File: config.mk
export PLATFORM = asap7
export DESIGN_NAME = seq_step_counter
export DESIGN_NICKNAME = d
export VERILOG_FILES = /design/src/rtl/seq_mult_pkg.sv /design/src/rtl/seq_step_counter.sv
export SDC_FILE = /design/constraint.sdc
export NUM_CORES = 1
export LEC_CHECK = 0
export BUFFER_PORTS_ARGS = -buffer_cell BUFx2_ASAP7_75t_R
export CORE_AREA = 3 3 7.1 7.3
export CORNER = BC
export CTS_BUF_LIST = BUFx8_ASAP7_75t_R BUFx16f_ASAP7_75t_R
export CTS_CLUSTER_SIZE = 20
export DETAILED_ROUTE_END_ITERATION = 12
export DIE_AREA = 0 0 10.1 10.3
export PLACE_DENSITY = 0.56
export SETUP_SLACK_MARGIN = 50.0
export SYNTH_ARGS = -nofsm -noshare
export SYNTH_HDL_FRONTEND = slang
export SYNTH_SLANG_ARGS = --single-unit
File: constraint.sdc
# times in ps, capacitances in fF
create_clock -name clk -period 320 [get_ports clk]
set_input_delay 0 -clock clk [delete_from_list [all_inputs] [get_ports clk]]
set_output_delay 0 -clock clk [all_outputs]
set_load 0.5 [all_outputs]
File: src/rtl/seq_mult_pkg.sv
// Shared types and constants for the sequential multiplier control path.
// Used by seq_step_counter for its state encoding and mode selection.
package seq_mult_pkg;

   typedef enum logic [1:0] {
      IDLE = 2'd0,
      RUN  = 2'd1,
      DONE = 2'd2
   } step_state_t;

   localparam int MODE_ONESHOT = 0;
   localparam int MODE_FREERUN = 1;

   // Defaults match the 8x8 multiplier: four 2-bit partial-product steps.
   localparam int DEF_WIDTH     = 2;
   localparam int DEF_MAX_COUNT = 3;

endpackage

File: src/rtl/seq_step_counter.sv
// Step sequencer producing the partial-product step index with start/done handshake.
// Optional macro SEQ_STEP_CNT_ERR_EN adds a sticky err output for start-while-busy.
module seq_step_counter
   import seq_mult_pkg::*;
#(
   parameter int WIDTH     = DEF_WIDTH,
   parameter int MAX_COUNT = DEF_MAX_COUNT,
   parameter int MODE      = MODE_ONESHOT
) (
   input  logic             clk,
   input  logic             aclr_n,
   input  logic             start,
   input  logic             en,
   input  logic             sclr,
   output logic [WIDTH-1:0] count_out,
   output logic             busy,
   output logic             last,
`ifdef SEQ_STEP_CNT_ERR_EN
   output logic             err,
`endif
   output logic             done
);

   if (WIDTH < 1 || WIDTH > 8) begin : g_bad_width
      $error("seq_step_counter: WIDTH must be in 1..8");
   end
   if (MAX_COUNT < 1 || MAX_COUNT > (1 << WIDTH) - 1) begin : g_bad_max
      $error("seq_step_counter: MAX_COUNT must be in 1..2^WIDTH-1");
   end
   if (MODE != MODE_ONESHOT && MODE != MODE_FREERUN) begin : g_bad_mode
      $error("seq_step_counter: MODE must be 0 or 1");
   end

   localparam logic [WIDTH-1:0] MAX_VAL = MAX_COUNT[WIDTH-1:0];

   step_state_t      state_q, state_n;
   logic [WIDTH-1:0] count_q, count_n;
   logic             done_q, done_n;

   always_ff @(posedge clk or negedge aclr_n) begin
      if (!aclr_n) begin
         state_q <= IDLE;
         count_q <= '0;
         done_q  <= 1'b0;
      end else begin
         state_q <= state_n;
         count_q <= count_n;
         done_q  <= done_n;
      end
   end

   // done is registered so both the DONE cycle and a free-run wrap give a clean one-cycle pulse.
   always_comb begin
      state_n = state_q;
      count_n = count_q;
      done_n  = 1'b0;
      if (sclr) begin
         state_n = IDLE;
         count_n = '0;
      end else begin
         case (state_q)
            IDLE: begin
               if (start) begin
                  state_n = RUN;
                  count_n = '0;
               end
            end
            RUN: begin
               if (en) begin
                  if (count_q == MAX_VAL) begin
                     count_n = '0;
                     done_n  = 1'b1;
                     if (MODE == MODE_ONESHOT) begin
                        state_n = DONE;
                     end
                  end else begin
                     count_n = count_q + 1'b1;
                  end
               end
            end
            DONE: begin
               count_n = '0;
               state_n = start ? RUN : IDLE;
            end
            default: begin
               state_n = IDLE;
               count_n = '0;
            end
         endcase
      end
   end

   assign count_out = count_q;
   assign busy      = (state_q == RUN);
   assign last      = busy && (count_q == MAX_VAL);
   assign done      = done_q;

`ifdef SEQ_STEP_CNT_ERR_EN
   logic err_q;

   always_ff @(posedge clk or negedge aclr_n) begin
      if (!aclr_n) begin
         err_q <= 1'b0;
      end else if (sclr) begin
         err_q <= 1'b0;
      end else if (state_q == RUN && start) begin
         err_q <= 1'b1;
      end
   end

   assign err = err_q;
`endif

endmodule
* Word-level counts from Yosys, hierarchy flattened *
Cells that the tools add are included.
W data, S select, Z words.

storage, ports and cells
  register bits = 5
  input port bits = 5
  output and inout bits = 5

operators by class
  add/subtract/negate cells = 1
  eq/ne operators = 6
  mux-type cells = 15
  reductions and logical operators = 4

operators by type and width
  cell                   number
  $mux W2                8
  $ne A3 B3 Y1 const B   2
  $pmux W2 S3            1
  $mux W1                5
  $eq A2 B2 Y1 const B   2
  $pmux W2 S2            1
  $ne A3 B2 Y1 const B   1
  $reduce_and A3 Y1      1
  $add A2 B1 Y2 const B  1
  $eq A2 B1 Y1 const B   1
  $logic_not A2 Y1       1
  $reduce_and A2 Y1      1
  $logic_and A1 B1 Y1    1

* Longest topological paths before layout *
Gate-level depths: netlist of run 1.

  depth after elaboration = 5
  gate-level depth with buffers = 4
  depth with buffers taken out = 4

* Worst setup path before layout of run 1 *
Ideal clock, no wire load.

  path kind = register to register
  start = register state_q[0]
  end = register count_q[1], in the netlist count_out[1]
  data arrival time = 119.4 ps
  data required time = 305.2 ps
  slack = 185.8 ps
  cell stages (with the launch flop) = 5
  path buffers = 0
  clock period less this slack = 134.2 ps
  path through = DFFASRHQNx1 -> INVx3 -> AND3x2 -> AND4x1 -> AO221x2

on the way
  cells in the longest elaborated chain, start to end = 3
  elaborated cells between the ends (all ways) = 7
  classes of those cells = 3 x eq/ne; 2 x mux; 2 x reduce/logical

ends and longest elaborated chain
  item                                              RTL line                RTL
  from (decl)                                       seq_step_counter.sv:36  step_state_t state_q, state_n;
  from (signal assigned)                            seq_step_counter.sv:46  state_q <= state_n;
  $eq A2 B1 Y1 or $logic_not A2 Y1 (tied branches)  seq_step_counter.sv:61  case (state_q)
  $pmux W2 S2 or $ne A3 B3 Y1 (tied branches)       -
  $mux W2 or $reduce_and A2 Y1 (tied branches)      -
  to (signal assigned)                              seq_step_counter.sv:47  count_q <= count_n;
  to (decl)                                         seq_step_counter.sv:37  logic [WIDTH-1:0] count_q, count_n;

Parallel ways exist; a longest one is shown, timed or not.
A chain may end at the register's enable or synchronous reset.

* Worst setup path after layout of run 1 *
Same ends and word-level chain as after synthesis.

==> results of run 1 <==
==> sequential cells by signal, indices dropped and copies added, names as in the netlist <==
signal / flops
count_out: 2
done: 1
state_q: 2
==> per-stage QoR <==
step | power (W) | setup WS (ps)
floorplan | 0.00002080 | 185.8
global placement | 0.00002411 | 182.4
detailed placement | 0.00002412 | 182.0
CTS | 0.00008082 | 181.0
global route | 0.00008274 | 177.3
finish | 0.00008060 | 180.2
==> final timing paths <==
kind	endpoint	slack, ps	depth (start not counted)
max	count_out[1]$_DFFE_PN0P_	180	4
min	state_q[1]$_DFFE_PN0P_	9	4
max reg2reg	count_out[1]$_DFFE_PN0P_	180	4
min reg2reg	state_q[1]$_DFFE_PN0P_	61	2
max in group asynchronous	count_out[1]$_DFFE_PN0P_	299	5
min in group asynchronous	state_q[1]$_DFFE_PN0P_	10	5
==> routing by layer <==
| metal | track usage (%) | wire length [um] | vias to the layer above |
|---|---|---|---|
| M1 | - | - | 140 |
| M2 | 1.779 | 27 | 165 |
| M4 | 0.7859 | 14 | 5 |
| M7 | 0 | 0 | - |
| M3 | 1.844 | 35 | 16 |
| M5 | 1.748 | 12 | 0 |
| M6 | 0 | 0 | 0 |
==> cell usage after synthesis, drive strengths merged <==
master / instances
AND3: 5
DFFASRHQN: 5
INV: 5
NAND2: 4
AND2: 2
AND4: 2
AO21: 1
AO221: 1
AOI21: 1
NOR2: 1
TIEHI: 1
==> power groups by stage <==
stage	combinational, W	clock, W	sequential [W]
6_report	0.0000108	0.0000540	0.0000159
5_1_grt	0.0000115	0.0000553	0.0000159
4_1_cts	0.0000108	0.0000541	0.0000159
3_5_place_dp	0.00000805	0	0.0000161
3_3_place_gp	0.00000806	0	0.0000160
2_1_floorplan	0.00000484	0	0.0000160
==> cell families after synthesis <==
| family | synth area share (%) |
|---|---|
| DFF | 49.62 |
| and+or+nand+nor | 33.21 |
| other | 1.145 |
| AOI/OAI and AO/OA | 9.542 |
| buffers and inverters | 6.489 |
==> cells in the final DEF, fill, tap and decap left out, drive strengths merged <==
cell type,Yosys,routed
AOI21,1,1
DFFASRHQN,5,5
NAND2,4,4
AND3,5,5
TIEHI,1,5
NOR2,1,1
INV,5,6
AND2,2,2
AO21,1,1
AND4,2,2
BUF,0,22
AO221,1,1
==> critical path, stage by stage (launching register included) <==
cell and delay, ps:
DFFASRHQNx1_ASAP7_75t_R 49, INVx3_ASAP7_75t_R 12, AND3x2_ASAP7_75t_R 26, AND4x1_ASAP7_75t_R 22
AO221x2_ASAP7_75t_R 16
==> cell type report <==
cell class | instances | area share (%)
well taps | 30 | 12.82
tie cells | 5 | 3.205
inverters | 5 | 3.632
multi-input cells | 17 | 23.93
clock buffers | 3 | 7.692
repair buffers | 19 | 20.30
flip-flops and latches | 5 | 27.78
clock inverters | 1 | 0.6410
==> out/qor.csv, run 1 <==
stage,metric,value,unit
sta,total_count_of_hold_check_failures_in_the_final_report,0,
route,avgViaCountPerCell,3.835,
route,route.vias.total,326,
worst_setup_path,critical_path.max_fanout,5,
final_layout,num_antenna_cells,0,
floorplanning,fp.dieArea,104.0,um2
global_routing,global_route_wire_length_before_repair,149,um
final_layout,utilization,41.60,%
synth,post_synth_instance_area,3.820,um2
placed_design,count_of_port_buffers_added_during_placement,9,
clocking,clkTransAtPathRegs,7,ps
sta,ratio_of_final_minimum_period_to_clock_period,43.68,%
floorplanning,die_wd,10.10,um
power,share_comb_of_total_power,13.4,%
power,p_sw,0.00001713,W
power,seq_power_share,19.7,%
floorplanning,top_level_ports,10,
floorplanning,die-height,10.30,um
global_routing,first_global_vias,344,
clocking,cts_hold_repair.buffers,10,
global_routing,grt_max_degree,6,
run_status,status,finished clean,
sta,period_needed,139.8,ps
clocking,clock_sink_count,5,
synth,yosys-top-cells-area,"DFFASRHQNx1_ASAP7_75t_R (50%), AND3x1_ASAP7_75t_R (9.2%), NAND2x1_ASAP7_75t_R (9.2%)",
worst_setup_path,worst-endpoint-required,337,ps
route,drt_pass_1_iters,2,
power,power_switching_share,21.26,%
clocking,ctsRootBufferMaster,BUFx8_ASAP7_75t_R,
route,routed_wl,89,um
worst_hold_path,min-delay-path-class,in -> reg,
sta,setup-tns-final,0,ps
power,power.internal,0.00006346,W
clocking,cts_repair_resize_count,0,
power,total_leakage_power,3.202,nW
power,pwr-share-clk,66.9,%
placed_design,placedInstanceArea,5.526,um2
sta,tightest_slew,32.18,ps
synth,syn-instance-count,28,
global_routing,global_route_usage_over_all_layers,1.212,%
sta,finalMaxSlewViolations,0,
placed_design,place_hpwl,75.10,um
placed_design,dpl.cell_count,71,
global_routing,gr_overflow_total,0,
clocking,cts_buf_count,3,
worst_setup_path,cp-startpoint,state_q[0]$_DFFE_PN0P_,
worst_setup_path,critical_path_arrival,157,ps
sta,clock.fmax,7154,MHz
final_layout,fin_cells,85,
worst_setup_path,crit_type,reg -> reg,
final_layout,multiInputGateArea,1.633,um2
sta,rsz0062_at_grt,false,
floorplanning,rows,15,
final_layout,syn_to_final_growth,78.62,%
synth,synthesis.area_per_instance,0.1364,um2
route,avgRoutedWirePerCell,1.047,um
synth,synth-warning-count,1,
final_layout,drive_above_1_share,49.09,%
worst_setup_path,setup.worst_path.end_class,register,
floorplanning,design.core.area,16.40,um2
floorplanning,initial_utilization,23.29,%
route,detail_route.iter0.violations,1,
final_layout,nets,61,
synth,synth.ff_latch_count,5,
synth,synth.lib_cells_used.distinct,13,
route,drt.antenna.violating_nets,0,
clocking,post_cts.repair.setup_buffers,0,
placed_design,finalWeightedCongestion,0.4795,
sta,setup_viol,0,
worst_setup_path,r2r-start,state_q[0]$_DFFE_PN0P_,
final_layout,design_area,6.823,um2
worst_hold_path,timing.hold.worst.start,en,
clocking,cts_max_path_buffers,2,
clocking,clock_tree.htree_level_count,1,
synth,netlist.top_cell.by_area,DFFASRHQNx1_ASAP7_75t_R,
route,drt_drc_violations_left,0,
synth,synth_top_area_share,49.62,%
power,vdd_ir_drop_max,1.812,mV
final_layout,register_area,1.895,um2
sta,hold_ws,9.137,ps
final_layout,fillers,89,
synth,seq_area_frac_synth,49.62,%
clocking,cts_tree,done,
sta,max_slew_margin_vs_limit,89.94,%
clocking,clock_latency,31,ps
worst_setup_path,crit_path_launch_type,register,
power,power_density,11810,nW/um2
sta,timing.clock.skew,0.4460,ps
run,cap_viol_max_count,0,
No activity file was read; power rests on OpenSTA's default activity.
==> run 2: changes to the inputs <==
--- a/config.mk
+++ b/config.mk
@@ -12,7 +12,7 @@
 export CTS_CLUSTER_SIZE = 20
 export DETAILED_ROUTE_END_ITERATION = 12
 export DIE_AREA = 0 0 10.1 10.3
-export PLACE_DENSITY = 0.56
+export PLACE_DENSITY = 0.58
 export SETUP_SLACK_MARGIN = 50.0
 export SYNTH_ARGS = -nofsm -noshare
 export SYNTH_HDL_FRONTEND = slang
==> constraint.sdc (replaced) <==
# times in ps, capacitances in fF
create_clock -name clk -period 120 [get_ports clk]
set_input_delay 0 -clock clk [delete_from_list [all_inputs] [get_ports clk]]
set_output_delay 0 -clock clk [all_outputs]
set_load 0.5 [all_outputs]
==> run 2 against run 1 <==
Compared with the run above: the flow now finishes with violations (setup timing); global-route usage grew 0.085 points; die area is the same; register-to-register slack lost 190 ps; non-clock buffer count grew 4; via count grew 5.5%; critical endpoint is now last; largest power group unchanged.
==> out/qor.csv, run 2 (synthesis gave the netlist of run 1 again) <==
stage,metric,value,unit,change
final_layout,multiInputGateArea,1.735,um2,+6.3%
placed_design,place_hpwl,78,um,+3.9%
sta,clock.fmax,7363,MHz,
worst_setup_path,crit_type,reg -> out,,
worst_setup_path,setup.worst_path.end_class,output port,,
clocking,cts_buf_count,3,,unchanged
clocking,clock_sink_count,5,,unchanged
floorplanning,fp.dieArea,104.0,um2,unchanged
worst_setup_path,crit_path_launch_type,register,,
route,drt_drc_violations_left,0,,unchanged
worst_setup_path,worst-endpoint-required,120,ps,-217 ps
sta,max_slew_margin_vs_limit,89.93,%,about the same
clocking,clock_latency,31,ps,about the same
route,avgViaCountPerCell,3.865,,+0.78%
floorplanning,rows,15,,unchanged
final_layout,syn_to_final_growth,92.36,%,
power,vdd_ir_drop_max,5.204,mV,+190%
sta,ratio_of_final_minimum_period_to_clock_period,113.2,%,
worst_setup_path,critical_path.max_fanout,3,,-2
floorplanning,top_level_ports,10,,unchanged
sta,tightest_slew,32.21,ps,+0.03558 ps
power,total_leakage_power,3.872,nW,+21%
worst_setup_path,critical_path_arrival,136,ps,-21 ps
global_routing,grt_max_degree,6,,unchanged
worst_hold_path,timing.hold.worst.start,sclr,,
clocking,cts_tree,done,,
worst_setup_path,r2r-start,state_q[0]$_DFFE_PN0P_,,
floorplanning,design.core.area,16.40,um2,unchanged
clocking,cts_max_path_buffers,2,,unchanged
placed_design,count_of_port_buffers_added_during_placement,9,,unchanged
global_routing,global_route_usage_over_all_layers,1.298,%,+0.085 points
final_layout,mostFrequentLayoutCell,BUFx2_ASAP7_75t_R,,
final_layout,drive_above_1_share,54.24,%,+5.1 points
sta,final.setup.worst_slack,-15.81,ps,-196.0 ps
final_layout,nets,65,,+6.6%
sta,setup_viol,5,,+5
global_routing,gr_overflow_total,0,,unchanged
clocking,clock_tree.htree_level_count,1,,unchanged
route,routed_wl,97,um,+9.0%
worst_setup_path,setup.reg_to_reg.worst_slack,-14,ps,-194 ps
final_layout,layout_common_cells,"BUFx2_ASAP7_75t_R (15), BUFx3_ASAP7_75t_R (8), DFFASRHQNx1_ASAP7_75t_R (5), TIEHIx1_ASAP7_75t_R (5)",,
run,cap_viol_max_count,0,,unchanged
route,avgRoutedWirePerCell,1.090,um,+4.1%
global_routing,first_global_vias,378,,+9.9%
clocking,clkTransAtPathRegs,7,ps,about the same
power,total_power,0.0002202,W,+170%
final_layout,fin_cells,89,,+4.7%
global_routing,global_route_wire_length_before_repair,155,um,+4.0%
floorplanning,die_wd,10.10,um,unchanged
run_status,failing_checks,setup timing,,
run_status,status,"finished, violations left",,
final_layout,num_antenna_cells,0,,unchanged
sta,period_needed,135.8,ps,
worst_hold_path,min-delay-path-class,in -> reg,,
sta,timing.clock.skew,0.3866,ps,-0.05934 ps
route,detail_route.iter0.violations,15,,+14
final_layout,fillers,96,,+7.9%
sta,rsz0062_at_grt,true,,
sta,total_count_of_hold_check_failures_in_the_final_report,0,,unchanged
clocking,ctsRootBufferMaster,BUFx8_ASAP7_75t_R,,
power,power_density,29960,nW/um2,+150%
floorplanning,initial_utilization,23.29,%,unchanged
worst_setup_path,cp-startpoint,state_q[0]$_DFFE_PN0P_,,
final_layout,register_area,1.895,um2,unchanged
sta,finalMaxSlewViolations,0,,unchanged
floorplanning,die-height,10.30,um,unchanged
route,drt.antenna.violating_nets,0,,unchanged
route,drt_pass_1_iters,2,,unchanged
route,route.vias.total,344,,+5.5%
placed_design,finalWeightedCongestion,0.4843,,+1.0%
placed_design,dpl.cell_count,74,,+4.2%
## run 2: power by group
group          leakage, nW  internal (W)  switching [W]
Combinational         2.89     0.0000191      0.0000152
Clock                0.473      0.000114      0.0000296
Sequential           0.512     0.0000399     0.00000226
## run 2: cell type report
class | instances | share of cell area [%]
inverters | 5 | 3.571
clock buffers | 3 | 7.143
clock inverters | 1 | 0.5952
tie cells | 5 | 2.976
multi-input cells | 17 | 23.61
repair buffers | 23 | 24.40
flip-flops and latches | 5 | 25.79
well taps | 30 | 11.90
## run 2: what timing repair did
| item | CTS | global route |
|---|---|---|
| hold buffers | 10 | 0 |
| pin swaps | 2 | 2 |
| setup buffers | 0 | 1 |
| endpoints found under the hold margin | 9 | 0 |
| gates resized for setup | 4 | 1 |
| endpoints found under the setup margin | 10 | 10 |
## run 2: stage by stage
| stage | hold WS, ps | utilization [%] | TNS, ps | setup WS [ps] | area (um2) |
|---|---|---|---|---|---|
| global placement | 0.01428 | 35.91 | -19.00 | -13.44 | 5.890 |
| finish | 3.151 | 44.80 | -53.29 | -15.81 | 7.348 |
| CTS | 2.936 | 44.18 | -52.86 | -15.62 | 7.246 |
| detailed placement | 0.05252 | 35.91 | -19.68 | -14.06 | 5.890 |
| floorplan | -16.90 | - | -14.09 | -11.26 | 4.097 |
| global route | 5.358 | 44.80 | -63.87 | -17.91 | 7.348 |
## run 2: final timing paths
check                                                 to  cells past startpoint
min in group asynchronous       count_out[0]$_DFFE_PN0P_                      5
worst max register to register  count_out[1]$_DFFE_PN0P_                      4
worst min register to register            done$_DFF_PN0_                      2
worst max-delay path                                last                      4
worst min-delay path            count_out[0]$_DFFE_PN0P_                      4
max in group asynchronous         state_q[0]$_DFFE_PN0P_                      5
## run 2: worst max-delay path: stages (launching register included)
cell                     delay, ps
DFFASRHQNx1_ASAP7_75t_R         49
INVx3_ASAP7_75t_R               11
BUFx3_ASAP7_75t_R               14
AND3x1_ASAP7_75t_R              17
BUFx3_ASAP7_75t_R               12
## run 2: layer usage
| metal | GRT usage [%] | wire [um] | vias to the layer above | part of all wire (%) |
|---|---|---|---|---|
| M7 | 0 | 0 | - | 0 |
| M2 | 1.945 | 32 | 176 | 33 |
| M3 | 2.128 | 43 | 12 | 44 |
| M1 | - | - | 148 | - |
| M5 | 1.786 | 12 | 0 | 12 |
| M6 | 0 | 0 | 0 | 0 |
| M4 | 0.6680 | 9 | 8 | 9.3 |
==> run 3: changes to the inputs <==
--- a/config.mk
+++ b/config.mk
@@ -5,14 +5,13 @@
 export SDC_FILE = /design/constraint.sdc
 export NUM_CORES = 1
 export LEC_CHECK = 0
-export BUFFER_PORTS_ARGS = -buffer_cell BUFx2_ASAP7_75t_R
+export BUFFER_PORTS_ARGS = -buffer_cell BUFx4_ASAP7_75t_R
 export CORE_AREA = 3 3 7.1 7.3
 export CORNER = BC
 export CTS_BUF_LIST = BUFx8_ASAP7_75t_R BUFx16f_ASAP7_75t_R
 export CTS_CLUSTER_SIZE = 20
 export DETAILED_ROUTE_END_ITERATION = 12
 export DIE_AREA = 0 0 10.1 10.3
-export PLACE_DENSITY = 0.58
 export SETUP_SLACK_MARGIN = 50.0
 export SYNTH_ARGS = -nofsm -noshare
 export SYNTH_HDL_FRONTEND = slang
==> run 3 against run 2 <==
Compared with the run above: the flow still finishes with violations (setup timing); first-iteration DRC count rose by 60%; global-route usage is 0.15 points higher; final area rose by 7.7%; power increased by 4.1%; critical endpoint unchanged.
==> out/qor.csv, run 3 (synthesis gave the netlist of run 1 again) <==
stage,metric,value,unit,change
run_status,status,"finished, violations left",,
run_status,failing_checks,setup timing,,
sta,rsz0062_at_grt,true,,
clocking,cts_buf_count,3,,unchanged
route,routed_wl,106,um,+9.3%
route,avgViaCountPerCell,3.920,,+1.4%
route,avgRoutedWirePerCell,1.205,um,+11%
global_routing,global_route_usage_over_all_layers,1.443,%,+0.15 points
power,vdd_ir_drop_max,5.016,mV,-3.6%
sta,hold_ws,1.663,ps,-1.488 ps
worst_setup_path,crit_type,reg -> out,,
clocking,clock_tree.htree_level_count,1,,unchanged
route,detail_route.iter0.violations,24,,+9
worst_setup_path,worstReg2RegEnd,count_out[1]$_DFFE_PN0P_,,
worst_setup_path,critical_path_arrival,138,ps,+2 ps
sta,timing.clock.skew,0.3930,ps,+0.006408 ps
global_routing,grt_max_degree,6,,unchanged
run,cap_viol_max_count,0,,unchanged
clocking,cts_max_path_buffers,2,,unchanged
global_routing,global_route_wire_length_before_repair,180,um,+16%
floorplanning,rows,15,,unchanged
worst_setup_path,cp-startpoint,state_q[0]$_DFFE_PN0P_,,
floorplanning,design.core.area,16.40,um2,unchanged
final_layout,nets,64,,-1.5%
placed_design,count_of_port_buffers_added_during_placement,9,,unchanged
placed_design,dpl.cell_count,75,,+1.4%
route,drt.antenna.violating_nets,0,,unchanged
floorplanning,top_level_ports,10,,unchanged
global_routing,first_global_vias,382,,+1.1%
sta,ratio_of_final_minimum_period_to_clock_period,115.2,%,+2.0 points
worst_setup_path,setup.reg_to_reg.worst_slack,-15,ps,about the same
final_layout,mostFrequentLayoutCell,BUFx2_ASAP7_75t_R,,
floorplanning,fp.dieArea,104.0,um2,unchanged
clocking,cts_tree,done,,
sta,period_needed,138.2,ps,+2.379 ps
worst_hold_path,min_path_cells,4,,unchanged
sta,total_count_of_hold_check_failures_in_the_final_report,0,,unchanged
sta,finalMaxSlewViolations,0,,unchanged
route,drt_pass_1_iters,2,,unchanged
floorplanning,die-height,10.30,um,unchanged
worst_setup_path,setup.worst_path.end_class,output port,,
power,power_density,28960,nW/um2,-3.3%
worst_hold_path,min-delay-path-class,in -> reg,,
placed_design,finalWeightedCongestion,0.4834,,-0.19%
final_layout,layout_common_cells,"BUFx2_ASAP7_75t_R (7), DFFASRHQNx1_ASAP7_75t_R (5), TIEHIx1_ASAP7_75t_R (5), BUFx6f_ASAP7_75t_R (5)",,
worst_setup_path,worst-endpoint-required,120,ps,about the same
worst_setup_path,critical_path.max_fanout,3,,unchanged
final_layout,utilization,48.27,%,+3.5 points
sta,clock.fmax,7236,MHz,-1.7%
clocking,clock_sink_count,5,,unchanged
clocking,clkTransAtPathRegs,7,ps,about the same
floorplanning,initial_utilization,23.29,%,unchanged
final_layout,num_antenna_cells,0,,unchanged
floorplanning,die_wd,10.10,um,unchanged
worst_setup_path,r2r-start,state_q[0]$_DFFE_PN0P_,,
global_routing,gr_overflow_total,0,,unchanged
final_layout,syn_to_final_growth,107.2,%,
sta,setup-tns-final,-62.16,ps,-8.872 ps
sta,tightest_slew,32.86,ps,+0.6488 ps
worst_setup_path,r2r.worst_path.cells,4,,unchanged
worst_setup_path,crit_path_launch_type,register,,
final_layout,drive_above_1_share,55.17,%,+0.94 points
sta,final.setup.worst_slack,-18.19,ps,-2.379 ps
power,total_leakage_power,4.741,nW,+22%
sta,setup_viol,6,,+1
clocking,ctsRootBufferMaster,BUFx8_ASAP7_75t_R,,
route,route.vias.total,345,,+0.29%
final_layout,fin_cells,88,,-1.1%
sta,max_slew_margin_vs_limit,89.73,%,-0.20 points
worst_hold_path,timing.hold.worst.start,start,,
route,drt_drc_violations_left,0,,unchanged
placed_design,detailedPlace.worstSlack,-13.83,ps,+0.2337 ps
worst_hold_path,holdPathEnd,state_q[0]$_DFFE_PN0P_,,
clocking,clock_latency,31,ps,about the same
placed_design,place_hpwl,83.10,um,+6.5%
[run 3: layout make-up]
type / count / area (um2)
fillers: 95 / 8.486
flip-flops and latches: 5 / 1.895
clock inverters: 1 / 0.04374
repair buffers: 22 / 2.231
clock buffers: 3 / 0.5249
well taps: 30 / 0.8748
inverters: 5 / 0.2770
tie cells: 5 / 0.2187
multi-input cells: 17 / 1.852
[run 3: how the worst max path moves through the flow]
stage / to / slack [ps] / cells past startpoint
after floorplan: count_out[1]$_DFFE_PN0P_ / -11 / 4
after global placement: count_out[1]$_DFFE_PN0P_ / -12 / 4
after detailed placement: count_out[1]$_DFFE_PN0P_ / -14 / 4
after CTS: last / -17 / 4
after global routing: last / -21 / 4
final: last / -18 / 4
[run 3: worst max-delay path, stage by stage, from the launching register on]
cell and delay, ps:
DFFASRHQNx1_ASAP7_75t_R 49, INVx3_ASAP7_75t_R 12, BUFx6f_ASAP7_75t_R 13, AND3x1_ASAP7_75t_R 19
BUFx4f_ASAP7_75t_R 13
[run 3: layer usage]
metal | global-route usage, % | wire length (um) | part of all wire, %
M7 | 0 | 0 | 0
M4 | 0.7073 | 11 | 10
M3 | 2.723 | 55 | 52
M2 | 2.215 | 31 | 29
M5 | 1.482 | 7 | 6.6
M6 | 0 | 0 | 0
[run 3: stage by stage]
| step | cell area [um2] | total power, W |
|---|---|---|
| 2_1_floorplan | 4.097 | 0.00005636 |
| 3_3_place_gp | 6.240 | 0.00007230 |
| 3_5_place_dp | 6.240 | 0.00007240 |
| 4_1_cts | 7.917 | 0.0002303 |
| 5_1_grt | 7.917 | 0.0002368 |
| 6_report | 7.917 | 0.0002293 |
[run 3: power breakdown]
| part | total (W) | switching (W) | internal, W | leakage [nW] |
|---|---|---|---|---|
| combinational | 0.0000426 | 0.0000167 | 0.0000260 | 3.76 |
| clock | 0.000144 | 0.0000301 | 0.000114 | 0.473 |
| sequential | 0.0000423 | 0.00000240 | 0.0000399 | 0.512 |
| total | 0.000229 | 0.0000492 | 0.000180 | 4.74 |
[run 3: timing repair]
action,CTS,global route
pin swaps,5,3
endpoints found under the hold margin,8,0
hold buffers,7,0
setup endpoints to repair,10,10
resized for setup,14,0
setup buffers,2,0
